--- config.mk ---
export PLATFORM = asap7
export DESIGN_NAME = io_uart
export DESIGN_NICKNAME = d
export VERILOG_FILES = /design/src/rtl/uart_pkg.sv /design/src/rtl/uart_fifo.sv /design/src/rtl/io_uart.sv
export SDC_FILE = /design/constraint.sdc
export NUM_CORES = 1
export LEC_CHECK = 0
export BUFFER_PORTS_ARGS = -buffer_cell BUFx2_ASAP7_75t_R
export CAP_MARGIN = 10
export CORE_MARGIN = 1
export CORE_UTILIZATION = 40
export CORNER = BC
export CTS_CLUSTER_DIAMETER = 50
export DETAILED_ROUTE_END_ITERATION = 12
export PLACE_DENSITY = 0.68
export SETUP_SLACK_MARGIN = 50.0
export SYNTH_ARGS = -nofsm -noshare
export SYNTH_HDL_FRONTEND = slang
export SYNTH_SLANG_ARGS = --single-unit
--- constraint.sdc ---
# times in ps, capacitances in fF
create_clock -name CLK -period 440 [get_ports CLK]
set_input_delay 22 -clock CLK [delete_from_list [all_inputs] [get_ports CLK]]
set_output_delay 22 -clock CLK [all_outputs]
set_load 1 [all_outputs]
--- src/rtl/uart_pkg.sv ---
// Shared definitions for the io_uart peripheral: register map, bit indices, FSM states.
package uart_pkg;

  typedef enum logic [1:0] {
    UA_DATA   = 2'd0,
    UA_STATUS = 2'd1,
    UA_DIV    = 2'd2,
    UA_CTRL   = 2'd3
  } ua_e;

  localparam int ST_TXFULL  = 0;
  localparam int ST_TXEMPTY = 1;
  localparam int ST_RXV     = 2;
  localparam int ST_RXFULL  = 3;
  localparam int ST_OVR     = 4;
  localparam int ST_FERR    = 5;

  localparam int CTRL_RXIE = 0;
  localparam int CTRL_TXIE = 1;
  localparam int CTRL_LOOP = 2;

  localparam logic [15:0] DIV_MIN = 16'd4;

  typedef enum logic [1:0] {TX_IDLE, TX_START, TX_DATA, TX_STOP} tx_st_e;
  typedef enum logic [2:0] {RX_IDLE, RX_START, RX_DATA, RX_STOP, RX_WAIT} rx_st_e;

endpackage

--- src/rtl/uart_fifo.sv ---
// Synchronous FIFO; a push on a full FIFO is accepted only when a pop happens in the same cycle.
module uart_fifo #(
  parameter int W     = 8,
  parameter int DEPTH = 16,
  localparam int AW   = $clog2(DEPTH),
  localparam int CW   = AW + 1
) (
  input  logic          clk,
  input  logic          rst_n,
  input  logic          push_i,
  input  logic [W-1:0]  din_i,
  input  logic          pop_i,
  output logic [W-1:0]  dout_o,
  output logic          full_o,
  output logic          empty_o,
  output logic [CW-1:0] count_o
);

  logic [W-1:0]  mem_q [DEPTH];
  logic [AW-1:0] wptr_q, rptr_q;
  logic [CW-1:0] cnt_q;
  logic          do_push, do_pop;

  assign empty_o = (cnt_q == '0);
  assign full_o  = (cnt_q == CW'(DEPTH));
  assign count_o = cnt_q;
  assign dout_o  = mem_q[rptr_q];
  assign do_pop  = pop_i & ~empty_o;
  assign do_push = push_i & (~full_o | do_pop);

  always_ff @(posedge clk or negedge rst_n) begin
    if (!rst_n) begin
      wptr_q <= '0;
      rptr_q <= '0;
      cnt_q  <= '0;
    end else begin
      if (do_push) wptr_q <= wptr_q + 1'b1;
      if (do_pop)  rptr_q <= rptr_q + 1'b1;
      case ({do_push, do_pop})
        2'b10:   cnt_q <= cnt_q + 1'b1;
        2'b01:   cnt_q <= cnt_q - 1'b1;
        default: cnt_q <= cnt_q;
      endcase
    end
  end

  always_ff @(posedge clk) begin
    if (do_push) mem_q[wptr_q] <= din_i;
  end

endmodule

--- src/rtl/io_uart.sv ---
// Memory-mapped 8N1 UART with TX/RX FIFOs, programmable divisor and level IRQ.
// Optional internal loopback (CTRL.LOOP) is built only when UART_LOOPBACK_EN is defined.
module io_uart
  import uart_pkg::*;
#(
  parameter int CLK_HZ   = 50_000_000,
  parameter int BAUD     = 115200,
  parameter int TX_DEPTH = 16,
  parameter int RX_DEPTH = 16
) (
  input  logic        CLK,
  input  logic        RESET_N,
  input  logic [1:0]  UART_A,
  input  logic        UART_WE,
  input  logic [31:0] UART_WD,
  input  logic        UART_RE,
  output logic [31:0] UART_RD,
  input  logic        RXD,
  output logic        TXD,
  output logic        IRQ
);

  localparam logic [15:0] DIV_RST = 16'(CLK_HZ / BAUD);
  localparam int TCW = $clog2(TX_DEPTH) + 1;
  localparam int RCW = $clog2(RX_DEPTH) + 1;

  logic [15:0] div_q;
  logic [2:0]  ctrl_q;
  logic        ovr_q, ferr_q, ovr_d, ferr_d, irq_q;

  logic wr_data, wr_stat, wr_div, wr_ctrl, rd_data;
  assign wr_data = UART_WE & (UART_A == UA_DATA);
  assign wr_stat = UART_WE & (UART_A == UA_STATUS);
  assign wr_div  = UART_WE & (UART_A == UA_DIV);
  assign wr_ctrl = UART_WE & (UART_A == UA_CTRL);
  assign rd_data = UART_RE & (UART_A == UA_DATA);

  logic           tx_pop, tx_full, tx_empty;
  logic [7:0]     tx_byte;
  logic [TCW-1:0] tx_cnt;
  logic           rx_push, rx_pop, rx_full, rx_empty;
  logic [7:0]     rx_byte;
  logic [RCW-1:0] rx_cnt;

  uart_fifo #(.W(8), .DEPTH(TX_DEPTH)) u_txf (
    .clk(CLK), .rst_n(RESET_N), .push_i(wr_data), .din_i(UART_WD[7:0]), .pop_i(tx_pop),
    .dout_o(tx_byte), .full_o(tx_full), .empty_o(tx_empty), .count_o(tx_cnt)
  );

  // ---------------- TX ----------------
  tx_st_e      tx_st_q;
  logic [15:0] tx_div_q, tx_c_q;
  logic [7:0]  tx_sh_q;
  logic [2:0]  tx_bit_q;
  logic        txd_q, tx_end, tx_idle;

  assign tx_end  = (tx_c_q == tx_div_q - 16'd1);
  assign tx_idle = (tx_st_q == TX_IDLE);
  assign tx_pop  = ~tx_empty & (tx_idle | ((tx_st_q == TX_STOP) & tx_end));

  always_ff @(posedge CLK or negedge RESET_N) begin
    if (!RESET_N) begin
      tx_st_q  <= TX_IDLE;
      tx_div_q <= DIV_RST;
      tx_c_q   <= '0;
      tx_sh_q  <= '0;
      tx_bit_q <= '0;
      txd_q    <= 1'b1;
    end else begin
      tx_c_q <= tx_end ? 16'd0 : tx_c_q + 16'd1;
      if (tx_pop) begin
        // Frame start: latch divisor so mid-frame DIV writes only affect the next frame.
        tx_st_q  <= TX_START;
        tx_div_q <= div_q;
        tx_sh_q  <= tx_byte;
        tx_c_q   <= '0;
        txd_q    <= 1'b0;
      end else begin
        case (tx_st_q)
          TX_IDLE: tx_c_q <= '0;
          TX_START: if (tx_end) begin
            tx_st_q  <= TX_DATA;
            tx_bit_q <= '0;
            txd_q    <= tx_sh_q[0];
            tx_sh_q  <= {1'b0, tx_sh_q[7:1]};
          end
          TX_DATA: if (tx_end) begin
            if (tx_bit_q == 3'd7) begin
              tx_st_q <= TX_STOP;
              txd_q   <= 1'b1;
            end else begin
              tx_bit_q <= tx_bit_q + 3'd1;
              txd_q    <= tx_sh_q[0];
              tx_sh_q  <= {1'b0, tx_sh_q[7:1]};
            end
          end
          TX_STOP: if (tx_end) tx_st_q <= TX_IDLE;
          default: tx_st_q <= TX_IDLE;
        endcase
      end
    end
  end

  assign TXD = txd_q;

  // ---------------- RX ----------------
  logic rx_in, rx_s1_q, rx_s2_q, rx_prev_q;
`ifdef UART_LOOPBACK_EN
  assign rx_in = ctrl_q[CTRL_LOOP] ? txd_q : RXD;
`else
  assign rx_in = RXD;
`endif

  rx_st_e      rx_st_q;
  logic [15:0] rx_div_q, rx_c_q;
  logic [7:0]  rx_sh_q;
  logic [2:0]  rx_bit_q;
  logic        rx_end, rx_half, rx_stop_smp, ovr_set, ferr_set;

  assign rx_end      = (rx_c_q == rx_div_q - 16'd1);
  assign rx_half     = (rx_c_q == (rx_div_q >> 1) - 16'd1);
  assign rx_stop_smp = (rx_st_q == RX_STOP) & rx_end;
  assign rx_push     = rx_stop_smp & rx_s2_q;
  assign ferr_set    = rx_stop_smp & ~rx_s2_q;
  assign rx_pop      = rd_data & ~rx_empty;
  assign ovr_set     = rx_push & rx_full & ~rx_pop;

  always_ff @(posedge CLK or negedge RESET_N) begin
    if (!RESET_N) begin
      rx_s1_q   <= 1'b1;
      rx_s2_q   <= 1'b1;
      rx_prev_q <= 1'b1;
      rx_st_q   <= RX_IDLE;
      rx_div_q  <= DIV_RST;
      rx_c_q    <= '0;
      rx_sh_q   <= '0;
      rx_bit_q  <= '0;
    end else begin
      rx_s1_q   <= rx_in;
      rx_s2_q   <= rx_s1_q;
      rx_prev_q <= rx_s2_q;
      rx_c_q    <= rx_c_q + 16'd1;
      case (rx_st_q)
        RX_IDLE: if (rx_prev_q & ~rx_s2_q) begin
          rx_st_q  <= RX_START;
          rx_div_q <= div_q;
          rx_c_q   <= '0;
        end
        RX_START: if (rx_half) begin
          rx_st_q  <= rx_s2_q ? RX_IDLE : RX_DATA;
          rx_c_q   <= '0;
          rx_bit_q <= '0;
        end
        RX_DATA: if (rx_end) begin
          rx_c_q  <= '0;
          rx_sh_q <= {rx_s2_q, rx_sh_q[7:1]};
          if (rx_bit_q == 3'd7) rx_st_q <= RX_STOP;
          else rx_bit_q <= rx_bit_q + 3'd1;
        end
        RX_STOP: if (rx_end) rx_st_q <= rx_s2_q ? RX_IDLE : RX_WAIT;
        RX_WAIT: if (rx_s2_q) rx_st_q <= RX_IDLE;
        default: rx_st_q <= RX_IDLE;
      endcase
    end
  end

  uart_fifo #(.W(8), .DEPTH(RX_DEPTH)) u_rxf (
    .clk(CLK), .rst_n(RESET_N), .push_i(rx_push), .din_i(rx_sh_q), .pop_i(rx_pop),
    .dout_o(rx_byte), .full_o(rx_full), .empty_o(rx_empty), .count_o(rx_cnt)
  );

  // ---------------- registers ----------------
  logic txempty, rxv;
  assign txempty = tx_empty & tx_idle;
  assign rxv     = ~rx_empty;

  // Hardware set wins over a same-cycle W1C clear.
  assign ovr_d  = (ovr_q  & ~(wr_stat & UART_WD[ST_OVR]))  | ovr_set;
  assign ferr_d = (ferr_q & ~(wr_stat & UART_WD[ST_FERR])) | ferr_set;

  always_ff @(posedge CLK or negedge RESET_N) begin
    if (!RESET_N) begin
      div_q  <= DIV_RST;
      ctrl_q <= '0;
      ovr_q  <= 1'b0;
      ferr_q <= 1'b0;
      irq_q  <= 1'b0;
    end else begin
      ovr_q  <= ovr_d;
      ferr_q <= ferr_d;
      irq_q  <= (ctrl_q[CTRL_RXIE] & rxv) | (ctrl_q[CTRL_TXIE] & txempty);
      if (wr_div) div_q <= (UART_WD[15:0] < DIV_MIN) ? DIV_MIN : UART_WD[15:0];
`ifdef UART_LOOPBACK_EN
      if (wr_ctrl) ctrl_q <= UART_WD[2:0];
`else
      if (wr_ctrl) ctrl_q <= {1'b0, UART_WD[1:0]};
`endif
    end
  end

  assign IRQ = irq_q;

  always_comb begin
    UART_RD = '0;
    case (UART_A)
      UA_DATA:   UART_RD = rxv ? {23'b0, 1'b1, rx_byte} : 32'd0;
      UA_STATUS: UART_RD = {16'b0, 8'(rx_cnt), 2'b0, ferr_q, ovr_q, rx_full, rxv, txempty, tx_full};
      UA_DIV:    UART_RD = {16'b0, div_q};
      UA_CTRL:   UART_RD = {29'b0, ctrl_q};
      default:   UART_RD = '0;
    endcase
  end

  logic unused_ok;
  assign unused_ok = ^{UART_WD[31:16], tx_cnt};

endmodule

# After elaboration in Yosys (flattened, before gate mapping)
# Memories as Yosys holds them, arrays and structs flattened.
# Index checks and enable logic that the tools add are counted.
[word_totals]
out_inout_bits = 34
mem_bits_rw = 256
n_memories = 2
elab_cells = 187
register_bits = 142
inputBits = 39
[memory_table]
columns = ["memory", "words", "word_bits", "read_ports", "rd_ports_with_merged_regs", "wr", "line", "source"]
rows = [
  ["u_rxf.mem_q", 16, 8, 1, 0, 1, "uart_fifo.sv:19", "logic [W-1:0] mem_q [DEPTH];"],
  ["u_txf.mem_q", 16, 8, 1, 0, 1, "uart_fifo.sv:19", ""],
]
[classes]
n_eq_ne = 36
muxes = 49
bitwise_logic = 40
n_reduce_logical = 19
addsub = 15
magnitude_cmp = 1
[ops]
columns = ["cell", "count"]
rows = [
  ["32-bit one-hot mux with 4 select lines", 1],
  ["16-bit two-way mux", 7],
  ["16-bit equality test", 3],
  ["16-bit one-hot mux with 3 select lines", 1],
  ["3-bit two-way mux", 13],
  ["16-bit by 1-bit adder with 16-bit output, second input constant", 2],
  ["8-bit two-way mux", 4],
  ["16-bit by 1-bit subtractor with 16-bit output, second input constant", 2],
  ["1-bit bitwise AND", 25],
  ["2-bit != test, second input constant", 10],
  ["5-bit one-hot mux with 2 select lines", 2],
  ["4-bit by 1-bit adder with 4-bit output, second input constant", 4],
  ["16-bit by 3-bit < comparator with 1-bit output, second input constant", 1],
  ["8-bit one-hot mux with 2 select lines", 1],
  ["15-bit by 1-bit subtractor with 16-bit output, second input constant", 1],
  ["3-bit by 2-bit != test with 1-bit output, second input constant", 5],
  ["3-bit one-hot mux with 5 select lines", 1],
  ["2-bit equality test, second input constant", 6],
  ["2-bit two-way mux", 6],
  ["3-bit one-hot mux with 2 select lines", 2],
  ["5-bit by 1-bit adder with 5-bit output, second input constant", 2],
  ["5-bit equality test, second input constant", 2],
  ["5-bit zero test", 2],
  ["5-bit AND reduction", 2],
  ["21 further kinds", 55],
]

# Depth between registers and ports, before layout
# Gate-level depths: netlist of the first run.
[depth]
ltp_word = 10
mapped_depth = 16

# By module
# From an unflattened synthesis of the first run, not the netlist that was laid out.
[unflattened]
hier_cells = 2276
hier_area_um2 = 309.227
[by_module_without_submodules]
columns = ["module", "n_inst", "area_per_inst_um2", "seq_area_each_um2", "cells_per_inst"]
rows = [
  ["io_uart", 1, 111.552, 43.973, 772],
  ["uart_fifo at u_txf", 1, 100.004, 42.253, 752],
  ["uart_fifo at u_rxf", 1, 97.671, 42.253, 752],
]

# Worst setup path after synthesis of the first run
# No wires, ideal clock.
[synth_timing]
path_kind = "register -> register"
startpoint = "register tx_div_q[4]"
endpoint = "register u_txf.cnt_q[3] (netlist: u_txf.count_o[3])"
slack_ps = 52.3
path_buffers = 2
synth_period_minus_slack_ps = 387.7
setup_time_ps = 14.7
path_stages_with_launch = 16
arrival_ps = 373.1
path_cell_list = "DFFASRHQNx1 -> AND3x1 -> BUFx3 -> AND5x1 -> XNOR2x2 -> AO211x2 -> OR4x1 -> OAI21x1 -> AND3x1 -> BUFx2 -> FAx1 -> INVx1 -> FAx1 -> NOR2x1 -> AO32x1 -> XNOR2x2"
[synth_via]
elab_chain_len = 10
elab_cells_between_ends = 12
cone_classes = "add/sub: 1; eq/ne: 3; mux: 1; bitwise: 6; reduce/logical: 1"
[synth_lines]
columns = ["element", "line", "source"]
rows = [
  ["from (decl)", "io_uart.sv:52", "logic [15:0] tx_div_q, tx_c_q;"],
  ["from (signal assigned)", "io_uart.sv:74", "tx_div_q <= div_q;"],
  ["16-bit by 1-bit subtractor with 16-bit output *", "io_uart.sv:57", "assign tx_end = (tx_c_q == tx_div_q - 16'd1);"],
  ["16-bit equality test *", "io_uart.sv:57", ""],
  ["1-bit bitwise AND *", "io_uart.sv:59", "assign tx_pop = ~tx_empty & (tx_idle | ((tx_st_q == TX_STOP) & tx_end));"],
  ["1-bit bitwise OR *", "io_uart.sv:59", ""],
  ["1-bit bitwise AND *", "io_uart.sv:59", ""],
  ["1-bit bitwise AND *", "uart_fifo.sv:28", "assign do_pop = pop_i & ~empty_o;"],
  ["1-bit bitwise OR", "uart_fifo.sv:29", "assign do_push = push_i & (~full_o | do_pop);"],
  ["1-bit bitwise AND", "uart_fifo.sv:29", ""],
  ["2-bit by 1-bit equality test with 1-bit output or 2-bit equality test (tied branches)", "uart_fifo.sv:39", "case ({do_push, do_pop})"],
  ["5-bit one-hot mux with 2 select lines or 2-bit nonzero test (tied branches)", "--", ""],
  ["to (signal assigned)", "uart_fifo.sv:40", "2'b10: cnt_q <= cnt_q + 1'b1;"],
  ["to (signal assigned)", "uart_fifo.sv:41", "2'b01: cnt_q <= cnt_q - 1'b1;"],
  ["to (signal assigned)", "uart_fifo.sv:42", "default: cnt_q <= cnt_q;"],
  ["to (decl)", "uart_fifo.sv:21", "logic [CW-1:0] cnt_q;"],
]
# Every way passes the cells marked *; elsewhere a longest branch is shown, timed or not.
# A chain may end at the register's enable or synchronous reset.

# Final worst setup path of the first run
[layout_timing]
startpoint = "register tx_div_q[11]"
endpoint = "memory u_txf.mem_q[4][2]"
[layout_via]
elab_chain_len = 10
[layout_lines]
columns = ["element", "line", "source"]
rows = [
  ["16-bit by 1-bit subtractor with 16-bit output", "io_uart.sv:57", ""],
  ["16-bit equality test", "io_uart.sv:57", ""],
  ["1-bit bitwise AND", "io_uart.sv:59", ""],
  ["1-bit bitwise OR", "io_uart.sv:59", ""],
  ["1-bit bitwise AND", "io_uart.sv:59", ""],
  ["1-bit bitwise AND", "uart_fifo.sv:28", ""],
  ["1-bit bitwise OR", "uart_fifo.sv:29", ""],
  ["1-bit bitwise AND", "uart_fifo.sv:29", ""],
  ["1-bit two-way mux", "uart_fifo.sv:48", "if (do_push) mem_q[wptr_q] <= din_i;"],
  ["1-bit two-way mux (not written as such)", "uart_fifo.sv:48", ""],
  ["to (decl)", "uart_fifo.sv:19", ""],
]
# Every way passes these cells.

==> results of run 1 <==
-- power by group --
group / leakage [nW] / total [W] / switching (W) / internal, W
clock: 8.87 / 0.00105 / 0.000500 / 0.000548
sequential: 52.8 / 0.00214 / 0.000316 / 0.00183
combinational: 147 / 0.00193 / 0.000986 / 0.000946
-- flip-flops by register name, indices dropped and copies added (netlist names), 3 cells and up --
signal	flops
div_q	16
tx_c_q	16
rx_c_q	16
u_rxf.mem_q	128
tx_sh_q	8
tx_div_q	16
u_rxf.count_o	5
rx_div_q	16
rx_sh_q	8
rx_st_q	3
u_rxf.rptr_q	4
u_rxf.wptr_q	4
u_txf.wptr_q	4
u_txf.mem_q	128
tx_bit_q	3
u_txf.count_o	5
u_txf.rptr_q	4
rx_bit_q	3
-- tightest hold or removal path: stages --
cell and delay (ps):
BUFx2 10, BUFx2 11, BUFx2 11, BUFx3 15
BUFx3 33
-- synth_stat cells, drive strengths merged (11+ instances only) --
master | instances | area [µm²]
BUF | 199 | 15.2
OA21 | 141 | 14.4
OR3 | 93 | 8.14
XNOR2 | 64 | 10.3
AOI21 | 107 | 12.5
NAND2 | 256 | 22.4
INV | 211 | 9.23
DFFHQN | 256 | 74.6
AND3 | 160 | 14.0
AND4 | 29 | 2.96
OR4 | 121 | 12.3
XOR2 | 29 | 4.65
OR2 | 25 | 2.19
OAI21 | 91 | 10.6
NOR2 | 34 | 2.97
OA211 | 129 | 15.0
AND2 | 110 | 9.62
AO21 | 94 | 8.22
NOR3 | 20 | 3.60
AND5 | 11 | 1.28
DFFASRHQN | 142 | 53.8
-- final timing paths --
kind                         startpoint                 end  slack [ps]  cells past startpoint
min in group CLK             UART_WD[0]  u_txf.mem_q[15][0]          11                      5
max in group asynchronous       RESET_N            div_q[7]         361                      5
setup / recovery           tx_div_q[11]   u_txf.mem_q[4][2]          44                     10
hold / removal                  RESET_N          tx_c_q[13]           3                      5
hold reg to reg                 rx_s1_q             rx_s2_q          31                      1
setup reg to reg           tx_div_q[11]   u_txf.mem_q[4][2]          44                     10
-- metrics by stage --
step / power, W / hold slack, ps / util, % / std cells
after floorplan: 0.00386 / -3.79 / - / 2541
after global placement: 0.00402 / 23.6 / 40.9 / 2677
after detailed placement: 0.00405 / 23.6 / 40.9 / 2677
after CTS: 0.00510 / 0.165 / 42.8 / 2794
after global routing: 0.00526 / 1.23 / 43.0 / 2806
final: 0.00512 / 2.64 / 43.0 / 2806
-- area by class of cell --
type / count / area share (%)
multi-input cells: 1576 / 48.6
flip-flops and latches: 398 / 37.8
repair buffers: 164 / 3.84
inverters: 211 / 2.72
clock buffers: 32 / 2.47
well taps: 261 / 2.24
tie cells: 158 / 2.03
clock inverters: 6 / 0.274
-- cells by family after synthesis --
kind of cell	count (synthesis)	share of synthesized area [%]
AO/OA/AOI/OAI	601	21.1
XOR/XNOR	93	4.69
adder cells (fa/ha/maj)	4	0.257
buffers and inverters	410	7.68
flip-flops	398	40.4
other	2	0.0275
AND/OR/NAND/NOR	877	25.8
-- timing repair --
action / 4_1_cts / 5_1_grt
hold endpoints to repair: 148 / 2
pin swaps: 0 / 3
endpoints found under the setup margin: 35 / 72
resized for setup: 4 / 4
hold buffers: 75 / 2
gates cloned: 0 / 1
setup buffers: 4 / 9
-- routing by layer --
metal / global-route usage, % / up-vias
M1: - / 8298
M5: 1.17 / 0
M7: 0 / -
M2: 22.4 / 12800
M4: 1.31 / 92
M6: 0 / 0
M3: 19.5 / 1319
==> flow_metrics.env, run 1 <==
export IMPL_max_freq_mhz=2520
export IMPL_drive_above_1_share_pct=28.3
export IMPL_crit_path_frequent_cell="OR4x1"
export IMPL_worst_pin_slew_ps=219
export IMPL_irDropWorstVdd_mv=4.59
export IMPL_initial_core_util_pct=40.2
export IMPL_synth_area_um2=318
export IMPL_final_max_slew_viol_count=0
export IMPL_finalSetupViolations=0
export IMPL_die_area_um2=911
export IMPL_critPathArrivalTime_ps=452
export IMPL_period_needed_ps=396
export IMPL_hp_class="in -> async"
export IMPL_syn_inst=2385
export IMPL_mostFrequentLayoutCells="256 x NAND2x1, 256 x DFFHQNx1, 210 x INVx1, 158 x AND3x1"
export IMPL_top_layer_used="M5"
export IMPL_port_buffers=40
export IMPL_grt_start_max_net_pins=76
export IMPL_grt_ovfl_total=0
export IMPL_critPathBufInv=1
export IMPL_ys_ff_latch=398
export IMPL_synth_flop_cell="DFFHQNx1"
export IMPL_n_antenna_cell=0
export IMPL_htreeDepth=1
export IMPL_dr_wl_m4_um=664
export IMPL_wl_m2_mm=2.73
export IMPL_drt_vias_per_instance=8.01
export IMPL_yosysSeqAreaShare_pct=40.4
export IMPL_status="completed"
export IMPL_post_place_ws_ps=27.6
export IMPL_areaGrowthSynthToFinish_pct=7.03
export IMPL_setup_slack_ps=43.8
export IMPL_cts_sinks=398
export IMPL_design_core_area_um2=790
export IMPL_p_leak_nw=209
export IMPL_synth_distinct_cells=39
export IMPL_grt_pass1_wl_mm=10.8
export IMPL_drt_iter0_drc=664
export IMPL_period_share_pct=90.1
export IMPL_drt_total_wl_mm=7.09
export IMPL_hold_viol_final=0
export IMPL_drtPass1Iterations=4
export IMPL_worstSetupPathType="reg -> reg"
export IMPL_slew_headroom_pct=31.5
export IMPL_track_usage_pct=9.17
export IMPL_final_area_um2=340
export IMPL_rsz0062_at_grt="no"
export IMPL_cp_end_kind="flop"
export IMPL_postSynthAreaPerCell_um2=0.133
export IMPL_cts_buffers=21
export IMPL_multi_input_area_um2=165
export IMPL_setup_tns_ps=0
export IMPL_cap_violations=0
export IMPL_wl_per_cell_um=2.53
export IMPL_wl_m3_mm=3.58
export IMPL_postRouteAntennaNets=0
export IMPL_die_width_um=30.2
export IMPL_required_ps=496
export IMPL_critPathSlowestCell="DFFASRHQNx1"
export IMPL_cts_tree="done"
export IMPL_seqCellArea_um2=128
export IMPL_clock_path_buffers=3
export IMPL_ios=73
export IMPL_clock_skew_ps=8.49
export IMPL_grt_pass1_vias=20000
export IMPL_synth_async_reset_ratio_pct=35.7
export IMPL_synth_yosys_warnings=1
export IMPL_crit_path_cell_trace="AND4x1 -> AND5x1 -> XNOR2x2 -> AO211x2 -> OR4x1 -> OA21x2 -> AO31x2 -> BUFx6f -> OR4x1 -> OAI21x1"
export IMPL_pwr_density_cell_nw_per_um2=15100
export IMPL_setup_worst_path_start_class="flop"
export IMPL_crit_fanout=45
export IMPL_insertion_delay_ps=74
export IMPL_die_y_um=30.2
export IMPL_vias=22500
export IMPL_hpwl_mm=4.77
export IMPL_drcViolationCount=0
export IMPL_cts_clk_slew_worst_paths_ps=21
export IMPL_critPathTopFamily="simple AND/OR/NAND/NOR gates"
export IMPL_placed_area_um2=323
export IMPL_num_nets_final=2573
export IMPL_fillCellCount=3745
export IMPL_routabilityCongestion=0.570
export IMPL_placementRows=104
export IMPL_cts_root_buf="BUFx8"
export IMPL_slowest_delay_ps=61
Power figures use the tool's default switching activity.
==> run 2, diff against run 1 <==
--- a/config.mk
+++ b/config.mk
@@ -5,7 +5,7 @@
 export SDC_FILE = /design/constraint.sdc
 export NUM_CORES = 1
 export LEC_CHECK = 0
-export BUFFER_PORTS_ARGS = -buffer_cell BUFx2_ASAP7_75t_R
+export BUFFER_PORTS_ARGS = -buffer_cell BUFx4_ASAP7_75t_R
 export CAP_MARGIN = 10
 export CORE_MARGIN = 1
 export CORE_UTILIZATION = 40
==> run 2 against run 1 <==
Effect of this change: routed wire length fell by 0.23%; design area grew 0.22%; non-clock buffer count up 3; critical path depth rose by 2; die area unchanged; via count decreased by 1.0%; worst hold slack improved by 3.2 ps; clock power fell by 5%; core utilization rose by 0.096 points; maximum frequency rose by 3.3%; critical endpoint is now u_rxf.count_o[3]; largest cell class unchanged; largest power group unchanged.
==> flow_metrics.env, run 2 (synthesized netlist as in run 1, its figures left out) <==
export IMPL_p_int_w=0.00327
export IMPL_finalSetupViolations=0
export IMPL_port_buffers=40
export IMPL_max_freq_mhz=2610
export IMPL_die_width_um=30.2
export IMPL_cap_violations=0
export IMPL_track_usage_pct=9.19
export IMPL_htreeDepth=1
export IMPL_grt_ovfl_total=0
export IMPL_drcViolationCount=0
export IMPL_mostFrequentLayoutCells="256 x NAND2x1, 256 x DFFHQNx1, 210 x INVx1, 159 x AND3x1"
export IMPL_cts_root_buf="BUFx8"
export IMPL_clock_path_buffers=3
export IMPL_design_core_area_um2=790
export IMPL_cts_clk_slew_worst_paths_ps=17
export IMPL_clock_skew_ps=8.71
export IMPL_ios=73
export IMPL_clkPwrFrac_pct=19.6
export IMPL_routabilityCongestion=0.568
export IMPL_fillCellCount=3621
export IMPL_irDropWorstVdd_mv=4.46
export IMPL_postRouteAntennaNets=0
export IMPL_switching_share_pct=35.7
export IMPL_period_needed_ps=384
export IMPL_grt_pass1_wl_mm=10.8
export IMPL_cp_end_kind="flop"
export IMPL_cts_tree="done"
export IMPL_die_y_um=30.2
export IMPL_insertion_delay_ps=73
export IMPL_multi_input_area_um2=165
export IMPL_r2r_end="u_rxf.count_o[3]"
export IMPL_reg2reg_slack_ps=56
export IMPL_period_share_pct=87.2
export IMPL_critPathArrivalTime_ps=440
export IMPL_drive_above_1_share_pct=28.3
export IMPL_initial_core_util_pct=40.2
export IMPL_pwr_density_cell_nw_per_um2=14900
export IMPL_crit_fanout=10
export IMPL_vias=22200
export IMPL_hp_class="in -> reg"
export IMPL_drt_vias_per_instance=7.92
export IMPL_wl_per_cell_um=2.52
export IMPL_n_antenna_cell=0
export IMPL_areaGrowthSynthToFinish_pct=7.27
export IMPL_placementRows=104
export IMPL_worstSetupPathType="reg -> reg"
export IMPL_setup_tns_ps=0
export IMPL_required_ps=497
export IMPL_reg_top3="u_rxf.mem_q (128), u_txf.mem_q (128)"
export IMPL_r2r_start="rx_div_q[0]"
export IMPL_setup_worst_path_start_class="flop"
export IMPL_p_leak_nw=210
export IMPL_seqCellArea_um2=128
export IMPL_grt_pass1_vias=19900
export IMPL_endpoint="u_rxf.count_o[3]"
export IMPL_drtPass1Iterations=4
export IMPL_p_comb_share_pct=38.1
export IMPL_cts_buffers=21
export IMPL_status="completed"
export IMPL_hpwl_mm=4.72
export IMPL_slew_headroom_pct=42.9
export IMPL_cts_sinks=398
export IMPL_drt_iter0_drc=550
export IMPL_hold_viol_final=0
export IMPL_worst_pin_slew_ps=183
export IMPL_switching_power_w=0.00182
export IMPL_pwr_share_seq_pct=42.3
export IMPL_die_area_um2=911
export IMPL_r2r_cells=12
export IMPL_grt_start_max_net_pins=87
export IMPL_rsz0062_at_grt="yes"
export IMPL_num_nets_final=2575
export IMPL_critPathLaunch="rx_div_q[0]"
export IMPL_drt_total_wl_mm=7.08
export IMPL_final_max_slew_viol_count=0
export IMPL_timing_hold_ws_ps=5.79
run 2: cell count changes in the layout (fill, tap and decap cells not counted), moves of 4 or more:
cell	delta
BUFx6f	+6
BUFx2	-47
BUFx4	+40
AND4x1	-4
INVx5	+4
run 2: per-layer routing:
metal	track usage, %	routed length (µm)	share of wire [%]
M2	22.4	2660	38
M3	19.5	3590	51
M4	1.34	688	9.7
M5	1.34	135	1.9
M6	0	0	0
M7	0	0	0
run 2: how the worst min path moves through the flow:
stage           startpoint               to  slack [ps]  depth (start not counted)
3_5_place_dp           RXD          rx_s1_q          29                          1
3_3_place_gp           RXD          rx_s1_q          29                          1
6_report           UART_RE  u_rxf.rptr_q[0]           6                          4
2_1_floorplan      RESET_N              TXD          -4                          0
5_1_grt            UART_RE  u_rxf.rptr_q[0]           2                          4
4_1_cts        UART_WD[15]        div_q[15]           1                          5
run 2: power groups by stage:
stage / combinational, W / sequential (W) / clock, W
2_1_floorplan: 0.00177 / 0.00209 / 0
3_3_place_gp: 0.00181 / 0.00221 / 0
3_5_place_dp: 0.00183 / 0.00222 / 0
4_1_cts: 0.00187 / 0.00217 / 0.00101
5_1_grt: 0.00201 / 0.00217 / 0.00104
6_report: 0.00194 / 0.00215 / 0.000999
run 2: per-stage QoR:
step           cells  setup slack [ps]  util (%)  cell area, µm²  total power (W)
2_1_floorplan   2541              52.3         -             325          0.00386
3_3_place_gp    2674              35.0      41.0             324          0.00402
3_5_place_dp    2674              31.1      41.0             324          0.00405
4_1_cts         2791              53.4      42.9             339          0.00505
5_1_grt         2808              45.8      43.1             341          0.00522
6_report        2808              56.5      43.1             341          0.00509
run 2: critical path: stages (launching register included):
cell	delay (ps)
DFFASRHQNx1	69
AND5x1	40
AND5x1	32
XNOR2x2	27
AOI211x1	11
AND4x1	27
AND2x2	19
NOR2x1	22
FAx1	37
FAx1	26
AND3x1	16
AO21x1	16
XNOR2x2	21
run 2: final cells by class:
cell class	instances	share of cell area (%)
clock buffers	24	2.08
clock inverters	14	0.475
inverters	211	2.71
multi-input cells	1575	48.4
flip-flops and latches	398	37.7
well taps	261	2.23
tie cells	158	2.03
repair buffers	167	4.38
run 2: timing repair:
item | in CTS | in global routing
pin swaps | 2 | 1
setup buffers | 8 | 17
setup endpoints to repair | 108 | 50
hold buffers | 71 | 0
resized for setup | 5 | 2
hold endpoints to repair | 118 | 0
==> run 3, diff against run 2 <==
--- a/config.mk
+++ b/config.mk
@@ -5,6 +5,7 @@
 export SDC_FILE = /design/constraint.sdc
 export NUM_CORES = 1
 export LEC_CHECK = 0
+export ABC_AREA = 1
 export BUFFER_PORTS_ARGS = -buffer_cell BUFx4_ASAP7_75t_R
 export CAP_MARGIN = 10
 export CORE_MARGIN = 1
==> run 3 against run 2 <==
Effect of this change: combinational power up 78%; core utilization up 0.42 points; first-iteration DRC count grew 15%; worst hold slack gained 1.9 ps; global-route usage is 0.54 points lower; via count is 4.0% higher; routed wire length is 4.2% higher; non-clock buffer count rose by 55; sequential share of layout area down 3.7 points; die area is 9.3% higher; count of clock-buffer cells in the layout rose by 5; largest power group is now combinational cells; highest routed layer unchanged.
==> flow_metrics.env, run 3 <==
export IMPL_status="completed"
export IMPL_netlist_top_cells_area="DFFHQNx1 21%, DFFASRHQNx1 15%, NOR2x1 7.2%, OAI21x1 7.0%, NOR3x1 6.2%"
export IMPL_hold_viol_final=0
export IMPL_synth_flop_cell="DFFHQNx1"
export IMPL_cap_violations=0
export IMPL_cts_clk_slew_worst_paths_ps=16
export IMPL_yosys_top_cells_count="410 x INVx1, 289 x NOR2x1, 256 x DFFHQNx1"
export IMPL_p_leak_nw=205
export IMPL_required_ps=506
export IMPL_cts_tree="done"
export IMPL_wl_per_cell_um=2.31
export IMPL_drive_above_1_share_pct=19.7
export IMPL_postRouteAntennaNets=0
export IMPL_initial_core_util_pct=40.3
export IMPL_hpwl_mm=4.76
export IMPL_slew_headroom_pct=34.9
export IMPL_drt_iter0_drc=630
export IMPL_clock_path_buffers=3
export IMPL_die_width_um=31.5
export IMPL_p_int_w=0.00381
export IMPL_cts_sinks=398
export IMPL_grt_ovfl_total=0
export IMPL_placementRows=109
export IMPL_port_buffers=40
export IMPL_insertion_delay_ps=75
export IMPL_fin_cells=3186
export IMPL_switching_share_pct=42.0
export IMPL_final_max_slew_viol_count=0
export IMPL_final_area_um2=378
export IMPL_hp_class="in -> async"
export IMPL_setup_worst_path_start_class="flop"
export IMPL_cts_buffers=22
export IMPL_cts_root_buf="BUFx8"
export IMPL_n_antenna_cell=0
export IMPL_grt_pass1_wl_mm=11.1
export IMPL_grt_start_max_net_pins=45
export IMPL_ios=73
export IMPL_design_core_area_um2=868
export IMPL_yosysTopAreaCell="DFFHQNx1"
export IMPL_crit_fanout=4
export IMPL_die_y_um=31.5
export IMPL_yosysSeqAreaShare_pct=36.8
export IMPL_irDropWorstVdd_mv=7.34
export IMPL_synth_distinct_cells=44
export IMPL_worst_pin_slew_ps=208
export IMPL_finalSetupViolations=0
export IMPL_pwr_density_cell_nw_per_um2=17400
export IMPL_drt_total_wl_mm=7.37
export IMPL_reg_top3="u_rxf.mem_q (128), u_txf.mem_q (128)"
export IMPL_placed_area_um2=358
export IMPL_track_usage_pct=8.65
export IMPL_vias=23100
export IMPL_synth_async_reset_ratio_pct=35.7
export IMPL_synth_yosys_warnings=1
export IMPL_final_common_cell="INVx1"
export IMPL_final_util_pct=43.6
export IMPL_areaGrowthSynthToFinish_pct=8.22
export IMPL_placedCellCount=3014
export IMPL_setup_tns_ps=0
export IMPL_netlist_area_leader_share_pct=21.4
export IMPL_grt_pass1_vias=20000
export IMPL_drcViolationCount=0
export IMPL_ys_ff_latch=398
export IMPL_period_share_pct=87.3
export IMPL_num_nets_final=2940
export IMPL_mostFrequentLayoutCells="407 x INVx1, 282 x NOR2x1, 256 x DFFHQNx1, 211 x OAI21x1, 199 x NAND2x1"
export IMPL_fin_total_pwr_w=0.00657
export IMPL_syn_inst=2687
export IMPL_rsz0062_at_grt="yes"
export IMPL_yosysMostFrequentCell="INVx1"
export IMPL_htreeDepth=1
export IMPL_clock_skew_ps=10.6
export IMPL_critPathArrivalTime_ps=450
export IMPL_die_area_um2=995
export IMPL_routabilityCongestion=0.557
export IMPL_clkPwrFrac_pct=15.6
export IMPL_pwr_share_seq_pct=31.8
export IMPL_drt_vias_per_instance=7.26
export IMPL_postSynthAreaPerCell_um2=0.130
export IMPL_drtPass1Iterations=4
export IMPL_cp_end_kind="flop"
export IMPL_worstSetupPathType="reg -> reg"
export IMPL_max_freq_mhz=2600
export IMPL_period_needed_ps=384
export IMPL_p_comb_share_pct=52.6
export IMPL_synth_area_um2=349
export IMPL_switching_power_w=0.00276
[run 3: changes by cell type after synthesis, moves of 60 or more]
cell     before  now
OR4x1       121   21
NOR2x1       34  289
OA211x2     129   24
AND3x1      160   64
NOR3x1       17  136
OR3x1        93    0
AO21x1       94  179
INVx1       211  410
OAI21x1      91  211
OA21x2      141   81
AND2x2      110   45
[run 3: path summary, 6_finish.rpt]
kind	slack (ps)	cells past startpoint	startpoint	end
worst max-delay path	56	19	tx_div_q[7]	u_txf.count_o[3]
worst min-delay path	8	4	RESET_N	tx_sh_q[6]
worst max register to register	56	19	tx_div_q[7]	u_txf.count_o[3]
worst min register to register	31	1	rx_s1_q	rx_s2_q
max in group asynchronous	343	5	RESET_N	u_rxf.wptr_q[1]
min in group CLK	8	5	UART_A[0]	ferr_q
[run 3: cell type report]
class,count,area (µm²)
clock buffers,29,7.81
multi-input cells,1680,188
tie cells,158,6.91
inverters,415,18.3
repair buffers,222,19.4
clock inverters,11,1.17
well taps,273,7.96
fillers,4248,490
flip-flops and latches,398,128
[run 3: cell families (layout without fill, tap and decap cells)]
| kind of cell | Yosys count | in the layout | synth area share (%) |
|---|---|---|---|
| adder cells (fa/ha/maj) | 4 | 4 | 0.234 |
| AND/OR/NAND/NOR | 825 | 825 | 24.7 |
| buffers and inverters | 607 | 677 | 9.64 |
| AO/OA/AOI/OAI | 741 | 741 | 23.6 |
| XOR/XNOR | 110 | 110 | 5.06 |
| flip-flops | 398 | 398 | 36.8 |
| other | 2 | 158 | 0.0250 |
[run 3: power groups by stage]
stage,clock network (W),logic [W],registers [W]
after floorplan,0,0.00302,0.00206
after global placement,0,0.00324,0.00217
after detailed placement,0,0.00325,0.00217
final,0.00103,0.00345,0.00209
after CTS,0.00104,0.00333,0.00211
after global routing,0.00108,0.00360,0.00211
[run 3: critical path, stage by stage (launching register included)]
cell and delay, ps:
DFFASRHQNx1 55, NAND2x1 18, NOR2x1 15, NAND2x1 21
NOR2x1 17, NAND2x1 17, XOR2x2 25, NAND3x1 10
NOR2x1 12, NAND2x1 16, AOI21x1 12, NAND2x1 21
INVx2 11, FAx1 21, INVx1 16, FAx1 20
XOR2x2 31, NOR2x1 11, AOI21x1 12, OAI21x1 9
[run 3: layer usage]
metal  vias up  global-route usage [%]  wire, µm  share of wire, %
M1        8933                       -         -                 -
M2       13000                    22.7      3050                41
M3        1159                    17.5      3590                49
M4          72                   0.849       649               8.8
M5           0                   0.972        90               1.2
M6           0                       0         0                 0
M7           -                       0         0                 0
[run 3: through the flow]
stage	setup WS (ps)	hold WS (ps)
after floorplan	50.2	-3.79
after global placement	39.6	28.4
after detailed placement	39.0	28.6
after CTS	39.7	0.380
after global routing	43.1	3.50
final	55.8	7.66
[run 3: what timing repair did]
action,4_1_cts,5_1_grt
gates resized for setup,7,9
setup buffers,14,44
pin swaps,1,26
hold buffers,74,0
setup endpoints to repair,131,181
endpoints found under the hold margin,209,0
